The PDK used here is IHP SG13G2 with a modified .lib file: the timing, capacitance and power values were changed, while the .lef, .gds and wire RC files are unchanged. All results below are for the modified .lib, and differ from what the original PDK gives.

==> src/rtl/prog_loader.sv <==
// Program loader: streams a byte image from a valid/ready source into the
// 16-byte RAM over the shared bus (MI/WE protocol), then checks a trailing checksum.
module prog_loader #(
  parameter int DEPTH  = 16,
  parameter int ADDR_W = 4
) (
  input  logic       clk,
  input  logic       rst,
  input  logic       start,
  input  logic [7:0] in_data,
  input  logic       in_valid,
  output logic       in_ready,
  output logic [7:0] bus_out,
  output logic       bus_drive,
  output logic       MI,
  output logic       WE,
  output logic       cpu_halt,
  output logic       busy,
  output logic       done,
  output logic       err,
  output logic [4:0] count
);

  localparam int DATA_W = 8;
  localparam logic [ADDR_W:0] LAST_ADDR = (ADDR_W+1)'(DEPTH);
  localparam logic [ADDR_W:0] ADDR_ONE  = (ADDR_W+1)'(1);

  typedef enum logic [2:0] {
    S_IDLE, S_WAIT, S_ADDR, S_DATA, S_CHECK, S_DONE, S_ERROR
  } state_t;

  state_t              state;
  logic [ADDR_W:0]     addr;
  logic [DATA_W-1:0]   sum;
  logic [DATA_W-1:0]   data_q;

  function automatic logic [DATA_W-1:0] add_mod(input logic [DATA_W-1:0] a,
                                                input logic [DATA_W-1:0] b);
    return a + b;
  endfunction

  function automatic logic [DATA_W-1:0] addr_on_bus(input logic [ADDR_W:0] a);
    return {{(DATA_W-ADDR_W){1'b0}}, a[ADDR_W-1:0]};
  endfunction

  always_ff @(posedge clk or negedge rst) begin
    if (!rst) begin
      state     <= S_IDLE;
      addr      <= '0;
      sum       <= '0;
      data_q    <= '0;
      count     <= '0;
      in_ready  <= 1'b0;
      bus_out   <= '0;
      bus_drive <= 1'b0;
      MI        <= 1'b0;
      WE        <= 1'b0;
      cpu_halt  <= 1'b0;
      busy      <= 1'b0;
      done      <= 1'b0;
      err       <= 1'b0;
    end else begin
      // Bus strobes are one-cycle pulses; every state that needs them re-asserts.
      bus_out   <= '0;
      bus_drive <= 1'b0;
      MI        <= 1'b0;
      WE        <= 1'b0;
      case (state)
        S_IDLE, S_DONE, S_ERROR: begin
          if (start) begin
            state    <= S_WAIT;
            addr     <= '0;
            sum      <= '0;
            count    <= '0;
            done     <= 1'b0;
            err      <= 1'b0;
            cpu_halt <= 1'b1;
            busy     <= 1'b1;
            in_ready <= 1'b1;
          end
        end
        S_WAIT: begin
          if (in_valid) begin
            data_q   <= in_data;
            in_ready <= 1'b0;
            if (addr < LAST_ADDR) begin
              state     <= S_ADDR;
              bus_drive <= 1'b1;
              MI        <= 1'b1;
              bus_out   <= addr_on_bus(addr);
            end else begin
              state <= S_CHECK;
            end
          end
        end
        S_ADDR: begin
          state     <= S_DATA;
          bus_drive <= 1'b1;
          WE        <= 1'b1;
          bus_out   <= data_q;
        end
        S_DATA: begin
          sum      <= add_mod(sum, data_q);
          addr     <= addr + ADDR_ONE;
          count    <= count + 5'd1;
          state    <= S_WAIT;
          in_ready <= 1'b1;
        end
        S_CHECK: begin
          busy <= 1'b0;
          if (add_mod(sum, data_q) == '0) begin
            state    <= S_DONE;
            done     <= 1'b1;
            cpu_halt <= 1'b0;
          end else begin
            state <= S_ERROR;
            err   <= 1'b1;
          end
        end
        default: state <= S_IDLE;
      endcase
    end
  end

endmodule

==> config.mk <==
export PLATFORM = ihp-sg13g2
export DESIGN_NAME = prog_loader
export DESIGN_NICKNAME = d
export VERILOG_FILES = /design/src/rtl/prog_loader.sv
export SDC_FILE = /design/constraint.sdc
export NUM_CORES = 1
export LEC_CHECK = 0
export BUFFER_PORTS_ARGS = -buffer_cell sg13g2_buf_2
export CAP_MARGIN = 0
export CORE_UTILIZATION = 62
export CTS_CLUSTER_DIAMETER = 80
export DETAILED_ROUTE_END_ITERATION = 7
export GPL_TIMING_DRIVEN = 0
export LIB_FILES = /design/modified/sg13g2_stdcell_typ_1p20V_25C.lib
export PLACE_DENSITY = 0.89
export SETUP_SLACK_MARGIN = 0.05
export SKIP_LAST_GASP = 1
export SLEW_MARGIN = 40
export SYNTH_ARGS = -nofsm -noshare
export SYNTH_HDL_FRONTEND = slang
export SYNTH_SLANG_ARGS = --single-unit
==> constraint.sdc <==
create_clock -name clk -period 2.8 [get_ports clk]
set_clock_uncertainty 0.15 [all_clocks]
set_input_delay 0.14 -clock clk [delete_from_list [all_inputs] [get_ports clk]]
set_output_delay 0.14 -clock clk [all_outputs]
set_load 0.05 [all_outputs]
==> ihp-sg13g2_excerpts/config.mk <==
# From ihp-sg13g2/config.mk (excerpt)
# A value set with ?= is a default, which the design's own settings replace.
export DONT_USE_CELLS += \
sg13g2_lgcp_1 \
sg13g2_sighold \
sg13g2_slgcp_1 \
sg13g2_dfrbp_2
export CORE_MARGIN ?= 17.5
export PLACE_DENSITY ?= 0.65
export MIN_ROUTING_LAYER    ?= Metal2
export MAX_ROUTING_LAYER    ?= Metal5
==> ihp-sg13g2_excerpts/tech.lef <==
# From ihp-sg13g2/lef/sg13g2_tech.lef (excerpt)
LAYER Metal2
  TYPE ROUTING ;
  DIRECTION VERTICAL ;
  PITCH 0.48 ;
  WIDTH 0.20 ;
END Metal2
LAYER Metal3
  TYPE ROUTING ;
  DIRECTION HORIZONTAL ;
  PITCH 0.42 ;
  WIDTH 0.20 ;
END Metal3
LAYER Metal4
  TYPE ROUTING ;
  DIRECTION VERTICAL ;
  PITCH 0.48 ;
  WIDTH 0.20 ;
END Metal4
LAYER Metal5
  TYPE ROUTING ;
  DIRECTION HORIZONTAL ;
  PITCH 0.42 ;
  WIDTH 0.20 ;
END Metal5
# From ihp-sg13g2/lef/sg13g2_stdcell.lef (excerpt)
SITE CoreSite
  CLASS CORE ;
  SIZE 0.48 BY 3.78 ;
END CoreSite
==> ihp-sg13g2_excerpts/setRC.tcl <==
# From ihp-sg13g2/setRC.tcl (excerpt)
# kohm/um and pF/um, for estimates until the routed wires are extracted.
set_layer_rc -layer Metal2 -resistance 2.53519E-03 -capacitance 1.69121E-04
set_layer_rc -layer Metal3 -resistance 1.54329E-03 -capacitance 1.82832E-04
set_layer_rc -layer Metal4 -resistance 6.31424E-04 -capacitance 1.66454E-04
set_layer_rc -layer Metal5 -resistance 6.84051E-04 -capacitance 8.57431E-05
set_wire_rc -signal -resistance 2.07259E-03 -capacitance 1.73072E-04
set_wire_rc -clock -resistance 2.48603E-03 -capacitance 1.44812E-04
==> ihp-sg13g2_excerpts/modified/cells.lib <==
/* modified .lib (not the original values) */
/* An excerpt, not the whole library; the values are the modified ones that the flow read. It holds,
   for a selection of cell families, the type with the most instances after synthesis. Some cells of
   the worst setup path after synthesis are included. Some of that path's arcs have their delay
   table, with only the index points near the path's slews and loads. The other tables are samples,
   cut to their first index points. Everything else is left out. */
/* /design/modified/sg13g2_stdcell_typ_1p20V_25C.lib (modified) */
library (sg13g2_stdcell_typ_1p20V_25C) {
  delay_model : table_lookup;
  capacitive_load_unit (1,pf);
  leakage_power_unit : "1pW";
  time_unit : "1ns";
  voltage_unit : "1V";
  nom_voltage : 1.2;
  power_lut_template (POWER_7x7ds1) {
    variable_1 : input_transition_time;
    variable_2 : total_output_net_capacitance;
  }
  lu_table_template (TIMING_DELAY_7x7ds1) {
    variable_1 : input_net_transition;
    variable_2 : total_output_net_capacitance;
  }
  power_lut_template (passive_POWER_7x1ds1) {
    variable_1 : input_transition_time;
  }
  cell (sg13g2_a21o_1) {
    area : 12.7008;
    cell_leakage_power : 296.014;
    pin (X) {
      direction : "output";
      function : "((A1*A2)+B1)";
    }
    pin (A1) {
      direction : "input";
      capacitance : 0.00388614;
      rise_capacitance : 0.00387527;
      fall_capacitance : 0.00389702;
    }
    pin (A2) {
      direction : "input";
      capacitance : 0.0040145;
      rise_capacitance : 0.00407749;
      fall_capacitance : 0.00395149;
    }
    pin (B1) {
      direction : "input";
      capacitance : 0.00376323;
      rise_capacitance : 0.00385522;
      fall_capacitance : 0.00367125;
    }
  }
  cell (sg13g2_a21oi_1) {
    area : 9.072;
    pin (Y) {
      direction : "output";
      function : "!((A1*A2)+B1)";
      timing () {
        related_pin : "A1";
        timing_sense : negative_unate;
        timing_type : combinational;
        cell_rise (TIMING_DELAY_7x7ds1) {
          index_1 ("0.174, 0.3294");
          index_2 ("0.001, 0.0234, 0.039");
          values ( \
            "0.0754608, 0.207453, 0.287152", \
            "0.0906897, 0.249324, 0.334251" \
          );
        }
      }
    }
    pin (A1) {
      direction : "input";
      capacitance : 0.00430991;
      rise_capacitance : 0.00426987;
      fall_capacitance : 0.00434995;
    }
    pin (A2) {
      direction : "input";
      capacitance : 0.00436077;
      rise_capacitance : 0.00442702;
      fall_capacitance : 0.00429452;
    }
    pin (B1) {
      direction : "input";
      capacitance : 0.00411595;
      rise_capacitance : 0.00421678;
      fall_capacitance : 0.00401514;
    }
  }
  cell (sg13g2_and2_1) {
    area : 9.072;
    cell_leakage_power : 195.406;
    pin (X) {
      direction : "output";
      function : "(A*B)";
      timing () {
        related_pin : "A";
        timing_sense : positive_unate;
        timing_type : combinational;
        cell_rise (TIMING_DELAY_7x7ds1) {
          index_1 ("0.0186, 0.0966, 0.174");
          index_2 ("0.001, 0.0234");
          values ( \
            "0.0656345, 0.133731", \
            "0.0975023, 0.166563", \
            "0.118415, 0.188293" \
          );
        }
      }
    }
    pin (A) {
      direction : "input";
      capacitance : 0.00241543;
      rise_capacitance : 0.00241715;
      fall_capacitance : 0.0024137;
    }
    pin (B) {
      direction : "input";
      capacitance : 0.00240931;
      rise_capacitance : 0.00246002;
      fall_capacitance : 0.0023586;
    }
  }
  cell (sg13g2_buf_1) {
    area : 7.2576;
    cell_leakage_power : 150.031;
    pin (X) {
      direction : "output";
      function : "A";
      timing () {
        related_pin : "A";
        timing_sense : positive_unate;
        timing_type : combinational;
        cell_rise (TIMING_DELAY_7x7ds1) {
          index_1 ("0.0186, 0.0966");
          index_2 ("0.001, 0.0234, 0.039");
          values ( \
            "0.0516889, 0.119928, 0.165247", \
            "0.0862933, 0.155197, 0.20059" \
          );
        }
      }
    }
    pin (A) {
      direction : "input";
      capacitance : 0.00307821;
      rise_capacitance : 0.00311811;
      fall_capacitance : 0.00303831;
    }
  }
  cell (sg13g2_dfrbpq_1) {
    area : 48.9888;
    cell_leakage_power : 867.877;
    pin (Q) {
      direction : "output";
      function : "IQ";
      timing () {
        related_pin : "CLK";
        timing_sense : non_unate;
        timing_type : rising_edge;
        cell_rise (TIMING_DELAY_7x7ds1) {
          index_1 ("0.0186, 0.0966");
          index_2 ("0.001, 0.0234, 0.039");
          values ( \
            "0.110982, 0.157305, 0.188059", \
            "0.137657, 0.184388, 0.215225" \
          );
        }
      }
    }
    pin (CLK) {
      direction : "input";
      capacitance : 0.00396064;
      rise_capacitance : 0.00424617;
      fall_capacitance : 0.00362752;
      internal_power () {
        rise_power (passive_POWER_7x1ds1) {
          index_1 ("0.0186, 0.0966, 0.174");
          values ( \
            "0.0101631, 0.00980766, 0.00983195" \
          );
        }
      }
    }
    pin (D) {
      direction : "input";
      capacitance : 0.00203006;
      rise_capacitance : 0.00201563;
      fall_capacitance : 0.0020445;
    }
    pin (RESET_B) {
      direction : "input";
      capacitance : 0.00727392;
      rise_capacitance : 0.00728812;
      fall_capacitance : 0.00726208;
    }
    ff (IQ,IQN) {
      clear : "RESET_B'";
      clocked_on : "CLK";
      next_state : "D";
    }
  }
  cell (sg13g2_inv_1) {
    area : 5.4432;
    cell_leakage_power : 73.7137;
    pin (Y) {
      direction : "output";
      function : "!(A)";
      timing () {
        related_pin : "A";
        timing_sense : negative_unate;
        timing_type : combinational;
        cell_rise (TIMING_DELAY_7x7ds1) {
          index_1 ("0.0186, 0.0966");
          index_2 ("0.001, 0.0234, 0.039");
          values ( \
            "0.0154235, 0.0636727, 0.0961028", \
            "0.0298751, 0.0955342, 0.129256" \
          );
        }
      }
    }
    pin (A) {
      direction : "input";
      capacitance : 0.0041578;
      rise_capacitance : 0.00423284;
      fall_capacitance : 0.00408278;
    }
  }
  cell (sg13g2_mux2_1) {
    area : 18.144;
    cell_leakage_power : 389.216;
    pin (X) {
      direction : "output";
      function : "(!S*A0)+(S*A1)";
      timing () {
        related_pin : "A0";
        timing_sense : positive_unate;
        timing_type : combinational;
        cell_rise (TIMING_DELAY_7x7ds1) {
          index_1 ("0.0186, 0.0966, 0.174");
          index_2 ("0.001, 0.0234, 0.039");
          values ( \
            "0.0637652, 0.120764, 0.156591", \
            "0.0924288, 0.149696, 0.185601", \
            "0.111934, 0.169922, 0.205943" \
          );
        }
      }
    }
    pin (A0) {
      direction : "input";
      capacitance : 0.00389277;
      rise_capacitance : 0.00395221;
      fall_capacitance : 0.00383331;
    }
    pin (A1) {
      direction : "input";
      capacitance : 0.00403845;
      rise_capacitance : 0.00409766;
      fall_capacitance : 0.00397925;
    }
    pin (S) {
      direction : "input";
      capacitance : 0.00707043;
      rise_capacitance : 0.00713523;
      fall_capacitance : 0.00700564;
    }
  }
  cell (sg13g2_nand2_1) {
    area : 7.2576;
    cell_leakage_power : 98.3072;
    pin (Y) {
      direction : "output";
      function : "!(A*B)";
    }
    pin (A) {
      direction : "input";
      capacitance : 0.00409802;
      rise_capacitance : 0.00415725;
      fall_capacitance : 0.00403879;
    }
    pin (B) {
      direction : "input";
      capacitance : 0.00422893;
      rise_capacitance : 0.00439636;
      fall_capacitance : 0.00406148;
    }
  }
  cell (sg13g2_nand4_1) {
    area : 10.8864;
    pin (Y) {
      direction : "output";
      function : "!(A*B*C*D)";
      timing () {
        related_pin : "D";
        timing_sense : negative_unate;
        timing_type : combinational;
        cell_fall (TIMING_DELAY_7x7ds1) {
          index_1 ("0.0966, 0.174, 0.3294");
          index_2 ("0.001, 0.0234");
          values ( \
            "0.106618, 0.284185", \
            "0.12397, 0.307167", \
            "0.14944, 0.346935" \
          );
        }
      }
    }
    pin (A) {
      direction : "input";
      capacitance : 0.00407686;
      rise_capacitance : 0.00412151;
      fall_capacitance : 0.0040322;
    }
    pin (B) {
      direction : "input";
      capacitance : 0.00427468;
      rise_capacitance : 0.00441191;
      fall_capacitance : 0.00413744;
    }
    pin (C) {
      direction : "input";
      capacitance : 0.00430128;
      rise_capacitance : 0.00445656;
      fall_capacitance : 0.004146;
    }
    pin (D) {
      direction : "input";
      capacitance : 0.00425906;
      rise_capacitance : 0.0044322;
      fall_capacitance : 0.00408594;
    }
  }
  cell (sg13g2_nor2_1) {
    area : 7.2576;
    cell_leakage_power : 111.117;
    pin (Y) {
      direction : "output";
      function : "!(A+B)";
      timing () {
        related_pin : "A";
        timing_sense : negative_unate;
        timing_type : combinational;
        cell_rise (TIMING_DELAY_7x7ds1) {
          index_1 ("0.0186, 0.0966, 0.174");
          index_2 ("0.001, 0.0234");
          values ( \
            "0.0285246, 0.117584", \
            "0.0446152, 0.138747", \
            "0.0533582, 0.157213" \
          );
        }
      }
      internal_power () {
        related_pin : "B";
        rise_power (POWER_7x7ds1) {
          index_1 ("0.0186, 0.0966, 0.174");
          index_2 ("0.001, 0.0234, 0.039");
          values ( \
            "0.00152439, 0.00180951, 0.00181122", \
            "0.00146746, 0.00163666, 0.0016609", \
            "0.00157262, 0.00162156, 0.00163455" \
          );
        }
      }
    }
    pin (A) {
      direction : "input";
      capacitance : 0.00395288;
      rise_capacitance : 0.00391583;
      fall_capacitance : 0.00398993;
    }
    pin (B) {
      direction : "input";
      capacitance : 0.00379478;
      rise_capacitance : 0.0038906;
      fall_capacitance : 0.00369894;
    }
  }
  cell (sg13g2_o21ai_1) {
    area : 9.072;
    cell_leakage_power : 160.833;
    pin (Y) {
      direction : "output";
      function : "!((A1+A2)*B1)";
      timing () {
        related_pin : "A1";
        timing_sense : negative_unate;
        timing_type : combinational;
        cell_rise (TIMING_DELAY_7x7ds1) {
          index_1 ("0.0186, 0.0966");
          index_2 ("0.001, 0.0234");
          values ( \
            "0.043447, 0.145358", \
            "0.0619764, 0.166421" \
          );
        }
      }
      internal_power () {
        related_pin : "B1";
        rise_power (POWER_7x7ds1) {
          index_1 ("0.0186, 0.0966, 0.174");
          index_2 ("0.001, 0.0234, 0.039");
          values ( \
            "0.00201958, 0.00263202, 0.00262293", \
            "0.00183669, 0.00235055, 0.00239703", \
            "0.00201351, 0.00217805, 0.00234066" \
          );
        }
      }
    }
    pin (A1) {
      direction : "input";
      capacitance : 0.00374242;
      rise_capacitance : 0.00384524;
      fall_capacitance : 0.0036396;
    }
    pin (A2) {
      direction : "input";
      capacitance : 0.00370807;
      rise_capacitance : 0.00391557;
      fall_capacitance : 0.00350056;
    }
    pin (B1) {
      direction : "input";
      capacitance : 0.00356269;
      rise_capacitance : 0.00366258;
      fall_capacitance : 0.0034628;
    }
  }
  cell (sg13g2_or3_1) {
    area : 12.7008;
    pin (X) {
      direction : "output";
      function : "(A+B+C)";
      timing () {
        related_pin : "C";
        timing_sense : positive_unate;
        timing_type : combinational;
        cell_fall (TIMING_DELAY_7x7ds1) {
          index_1 ("0.0186, 0.0966");
          index_2 ("0.001, 0.0234");
          values ( \
            "0.067584, 0.112416", \
            "0.084783, 0.130006" \
          );
        }
      }
    }
    pin (A) {
      direction : "input";
      capacitance : 0.00267206;
      rise_capacitance : 0.00268295;
      fall_capacitance : 0.00266117;
    }
    pin (B) {
      direction : "input";
      capacitance : 0.00260346;
      rise_capacitance : 0.00264131;
      fall_capacitance : 0.00256561;
    }
    pin (C) {
      direction : "input";
      capacitance : 0.00247517;
      rise_capacitance : 0.00257437;
      fall_capacitance : 0.00237598;
    }
  }
  cell (sg13g2_or4_1) {
    area : 14.5152;
    cell_leakage_power : 135.279;
    pin (X) {
      direction : "output";
      function : "(A+B+C+D)";
    }
    pin (A) {
      direction : "input";
      capacitance : 0.00266549;
      rise_capacitance : 0.00267905;
      fall_capacitance : 0.00265192;
    }
    pin (B) {
      direction : "input";
      capacitance : 0.00257206;
      rise_capacitance : 0.00260822;
      fall_capacitance : 0.00253592;
    }
    pin (C) {
      direction : "input";
      capacitance : 0.00253832;
      rise_capacitance : 0.00259083;
      fall_capacitance : 0.00248582;
    }
    pin (D) {
      direction : "input";
      capacitance : 0.00245376;
      rise_capacitance : 0.00256117;
      fall_capacitance : 0.00234635;
    }
  }
  cell (sg13g2_xnor2_1) {
    area : 14.5152;
    cell_leakage_power : 241.511;
    pin (Y) {
      direction : "output";
      function : "!(A^B)";
      timing () {
        related_pin : "B";
        timing_sense : non_unate;
        timing_type : combinational;
        cell_rise (TIMING_DELAY_7x7ds1) {
          index_1 ("0.0186, 0.0966");
          index_2 ("0.001, 0.0234");
          values ( \
            "0.042426, 0.162189", \
            "0.0678952, 0.194601" \
          );
        }
      }
    }
    pin (A) {
      direction : "input";
      capacitance : 0.00646506;
      rise_capacitance : 0.00650323;
      fall_capacitance : 0.00642689;
    }
    pin (B) {
      direction : "input";
      capacitance : 0.00585156;
      rise_capacitance : 0.00587605;
      fall_capacitance : 0.00582706;
    }
  }
}
# results with the modified .lib
Use of the excerpt's cells after synthesis
{"cell_type": "dfrbpq_1", "n": 45, "area_um2": 2204.5}
{"cell_type": "o21ai_1", "n": 30, "area_um2": 272.2}
{"cell_type": "nor2_1", "n": 23, "area_um2": 166.9}
{"cell_type": "nand2_1", "n": 17, "area_um2": 123.4}
{"cell_type": "inv_1", "n": 15, "area_um2": 81.6}
{"cell_type": "a21o_1", "n": 12, "area_um2": 152.4}
{"cell_type": "a21oi_1", "n": 12, "area_um2": 108.9}
{"cell_type": "xnor2_1", "n": 9, "area_um2": 130.6}
{"cell_type": "and2_1", "n": 9, "area_um2": 81.6}
{"cell_type": "mux2_1", "n": 8, "area_um2": 145.2}
{"cell_type": "buf_1", "n": 5, "area_um2": 36.3}
{"cell_type": "nand4_1", "n": 3, "area_um2": 32.7}
{"cell_type": "or4_1", "n": 2, "area_um2": 29.0}
{"cell_type": "or3_1", "n": 2, "area_um2": 25.4}
{"cell_type": "types not in the excerpt (16)", "n": 53, "area_um2": 587.5}
{"cell_type": "all cells", "n": 245, "area_um2": 4178.2}

Slew, load and delay along the worst setup path after synthesis
OpenSTA, ideal clock, no wires.
{"block": "synth_path_start", "kind": "reg-to-reg", "launch_clk_at_ns": 0.0000}
{"cell_type": "dfrbpq_1", "arc": "CLK -> Q", "edges": "rise -> rise", "in_slew_ns": 0.0000, "fanout": 6, "output_load_pF": 0.0256, "cell_delay_ns": 0.1552, "out_arrival_ns": 0.1552}
{"cell_type": "xnor2_1", "arc": "B -> Y", "edges": "rise -> rise", "in_slew_ns": 0.0794, "fanout": 2, "output_load_pF": 0.0110, "cell_delay_ns": 0.1185, "out_arrival_ns": 0.2736}
{"cell_type": "mux2_1", "arc": "S -> X", "edges": "rise -> fall", "in_slew_ns": 0.1139, "fanout": 1, "output_load_pF": 0.0024, "cell_delay_ns": 0.1482, "out_arrival_ns": 0.4219}
{"cell_type": "or3_1", "arc": "C -> X", "edges": "fall -> fall", "in_slew_ns": 0.0280, "fanout": 1, "output_load_pF": 0.0042, "cell_delay_ns": 0.0760, "out_arrival_ns": 0.4979}
{"cell_type": "a221oi_1", "arc": "B1 -> Y", "edges": "fall -> rise", "in_slew_ns": 0.0227, "fanout": 1, "output_load_pF": 0.0044, "cell_delay_ns": 0.1110, "out_arrival_ns": 0.6090}
{"cell_type": "nand4_1", "arc": "D -> Y", "edges": "rise -> fall", "in_slew_ns": 0.1089, "fanout": 4, "output_load_pF": 0.0165, "cell_delay_ns": 0.2325, "out_arrival_ns": 0.8415}
{"cell_type": "a21oi_1", "arc": "A1 -> Y", "edges": "fall -> rise", "in_slew_ns": 0.2092, "fanout": 1, "output_load_pF": 0.0040, "cell_delay_ns": 0.0971, "out_arrival_ns": 0.9386}
{"cell_type": "mux2_1", "arc": "A0 -> X", "edges": "rise -> rise", "in_slew_ns": 0.0632, "fanout": 1, "output_load_pF": 0.0020, "cell_delay_ns": 0.0827, "out_arrival_ns": 1.0213}
{"block": "synth_capture", "arrival_ns": 1.0213, "required_ns": 2.5669, "slack_ns": 1.5456}

# results with the modified .lib
==> flow_metrics.py <==
metrics = {
    "status": {
        "status": "finished, final reports clean",
    },
    "power": {
        "power.density_nw_per_um2": 503,
        "swShare": 0.393,
        "clockPowerShare": 0.110,
        "vdd_drop_max_mv": 2.89,
        "power_mw": 2.46,
        "p_int_mw": 1.49,
        "seqPwrFrac": 0.497,
        "leakagePower_nw": 188,
        "p_sw_uw": 967,
        "comb_power_share": 0.394,
    },
    "timing": {
        "setup_viol": 0,
        "slew_violations": 0,
        "tns_ps": 0,
        "max_freq_mhz": 590,
        "fin_crit_sh": 0.605,
        "drv_fanout": 0,
        "rsz0062_at_grt": "no",
        "finalHoldViolCount": 0,
        "post-route-min-period_ps": 1690,
        "slew_headroom": 0.875,
        "tightestPinTransition_ps": 314,
    },
    "hold_path": {
        "hold_class": "in -> async",
    },
    "logic_synthesis": {
        "netlist_top_cells_area": "dfrbpq_1 (53%), o21ai_1 (6.5%), nor2_1 (4.0%)",
        "synth_top_area_frac": 0.528,
        "synth_simple_gate_area_frac": 0.184,
        "synth_ff_type": "dfrbpq_1",
        "synthMuxAreaShare": 0.0395,
        "syn_nets": 257,
        "yosys_warnings": 1,
        "synth_comb_area_leader": "simple AND/OR/NAND/NOR gates",
        "synth_compound_area_frac": 0.158,
        "yosys.area_share.xor_xnor": 0.0486,
        "synth_cell_type_count": 30,
        "ys_seq_elements": 45,
        "synth_area_um2": 4180,
        "yosysMostFrequentCell": "dfrbpq_1",
        "ys_top_cells_by_count": "dfrbpq_1 (45), o21ai_1 (30), nor2_1 (23)",
        "ys_seq_area_frac": 0.528,
        "netlist_instances": 245,
        "syn-mean-instance-area_um2": 17.1,
        "synth.largest_area_cell": "dfrbpq_1",
    },
    "drt": {
        "totalWireLength_um": 7630,
        "vias": 1959,
        "drt_iter0_markers": 138,
        "dr.pass1.iters": 4,
        "wl_per_cell_um": 24.2,
        "vias_per_cell": 6.22,
        "ant_nets": 0,
        "drc": 0,
    },
    "floorplanning": {
        "start_util": 0.645,
        "core_um2": 6480,
        "nWellTaps": 0,
        "io_pins": 33,
        "num_rows": 21,
        "die_area_um2": 13700,
        "die_x_um": 117,
        "dieHeight_um": 117,
    },
    "cells_and_area": {
        "nNetsFinal": 326,
        "fill_cells": 268,
        "n_antenna_cell": 0,
        "area_delta_synth_final_pct": 16.9,
        "drive_above_1_share": 0.162,
    },
    "global_route": {
        "antenna_found_initial": 0,
        "grt_pass1_wl_um": 12500,
        "grt_max_degree": 9,
        "grt_pass1_vias": 1918,
        "track_usage": 0.0820,
        "grt_overflow": 0,
    },
    "cts": {
        "cts_buffer_depth": 2,
        "path_clk_slew_ps": 60,
        "numCtsBuffers": 9,
        "cts_root_buf": "buf_4",
        "worstSkewPairLatency_ps": 260,
        "cts_num_sinks": 45,
        "cts_tree": "built",
        "cts_htree_levels": 3,
    },
    "placement": {
        "dp_hpwl_um": 5550,
        "gpl.final_weighted_congestion": 0.473,
        "portBuffers": 32,
    },
    "setup_path": {
        "crit_top_cell": "mux2_1",
        "r2r-end": "state[0]",
        "reg2reg_depth": 9,
        "required_ps": 2830,
        "crit_chain": "buf_8 -> buf_1 -> nand2_2 -> mux2_1 -> or3_1 -> a221oi_1 -> nand4_1 -> a21oi_1 -> mux2_1",
        "cpPeakStageDelay_ps": 330,
        "critPathArrivalTime_ps": 1730,
        "cp_slowest_cell": "nand4_1",
        "end_kind": "flop",
        "r2r-start": "data_q[3]",
        "crit_start": "data_q[3]",
        "r2r_slack_ps": 1110,
        "start_kind": "flop",
        "critPathKind": "reg -> reg",
        "cp_max_fo": 8,
    },
    "job": {
        "drv_cap": 0,
    },
}
-- layout make-up --
class,instances,area (um^2),share of cell area
Multi-Input combinational cell,175,1800,0.368
Inverter,15,81.6,0.0167
Clock buffer,9,131,0.0267
Clock inverter,3,16.3,0.00334
Buffer,10,96.2,0.0197
Sequential cell,45,2200,0.451
Timing Repair Buffer,58,561,0.115
-- power groups by stage --
stage               sequential [mW]  combinational (mW)  clock, mW
finish                         1.22               0.968      0.270
global route                   1.24                1.06      0.298
CTS                            1.22               0.963      0.275
detailed placement             1.23               0.949          0
global placement               1.23               0.883          0
floorplan                      1.33               0.600          0
-- cells by family after synthesis --
group,count (synthesis)
simple gates,87
compound gates,65
flops,45
buf+inv,25
xor+xnor,14
mux,9
-- critical path, delay by kind of cell (launching register included) --
family | cells | cell delay, ps
muxes | 2 | 210
AOI/OAI and AO/OA | 2 | 290
and+or+nand+nor | 3 | 530
DFF | 1 | 150
buffers and inverters | 2 | 290
-- registers in the layout, indices dropped and copies added, names as in the netlist --
name	count
state	3
in_ready	1
bus_out	8
addr	5
MI	1
bus_drive	1
data_q	8
err	1
done	1
sum	8
count	5
cpu_halt	1
WE	1
busy	1
-- metal layers --
metal | track usage | vias to the layer above | wire [um] | share of wire
Metal1 | - | 1016 | - | -
Metal2 | 0.223 | 870 | 4050 | 0.53
Metal3 | 0.119 | 71 | 3140 | 0.41
Metal4 | 0 | 2 | 436 | 0.057
Metal5 | 0 | - | 7 | 0.00092
-- cell usage in the layout (no fill, tap or decap), drive strengths merged --
| cell type | count |
|---|---|
| a22oi | 9 |
| nor2b | 7 |
| nand3 | 6 |
| or2 | 3 |
| buf | 68 |
| and3 | 2 |
| inv | 18 |
| nor2 | 23 |
| nand2b | 2 |
| or3 | 2 |
| nand4 | 3 |
| a221oi | 2 |
| dfrbpq | 45 |
| a21oi | 12 |
| xor2 | 5 |
| dlygate4sd3 | 9 |
| or4 | 2 |
| o21ai | 30 |
| xnor2 | 9 |
| nor3 | 7 |
| mux2 | 9 |
| and2 | 9 |
| a21o | 12 |
| nand2 | 19 |
| nand3b | 2 |
-- worst max-delay path by stage --
stage                           to  slack (ps)  cells past startpoint
after floorplan           state[0]        1550                      7
after global placement    state[0]        1350                      7
after detailed placement      done        1150                      9
after CTS                     done        1140                      9
after global routing      state[1]        1010                      9
final                     state[0]        1110                      9
-- timing repair --
| action | CTS | global route |
|---|---|---|
| resized for setup | 0 | 0 |
| hold endpoints to repair | 9 | 0 |
| hold buffers | 9 | 0 |
| setup buffers | 0 | 0 |
| endpoints found under the setup margin | 0 | 0 |
-- metrics by stage --
step | cell area (um^2) | hold WS, ps | instances | worst slack, ps | util
final | 4890 | 49.3 | 315 | 1110 | 0.754
after CTS | 4890 | 13.8 | 315 | 1140 | 0.754
after detailed placement | 4590 | 64.6 | 294 | 1150 | 0.709
after global routing | 4890 | 40.8 | 315 | 1010 | 0.754
after global placement | 4470 | 52.3 | 277 | 1350 | 0.690
after floorplan | 4180 | 43.3 | 245 | 1550 | -
No activity file was read; power rests on OpenSTA's default activity.
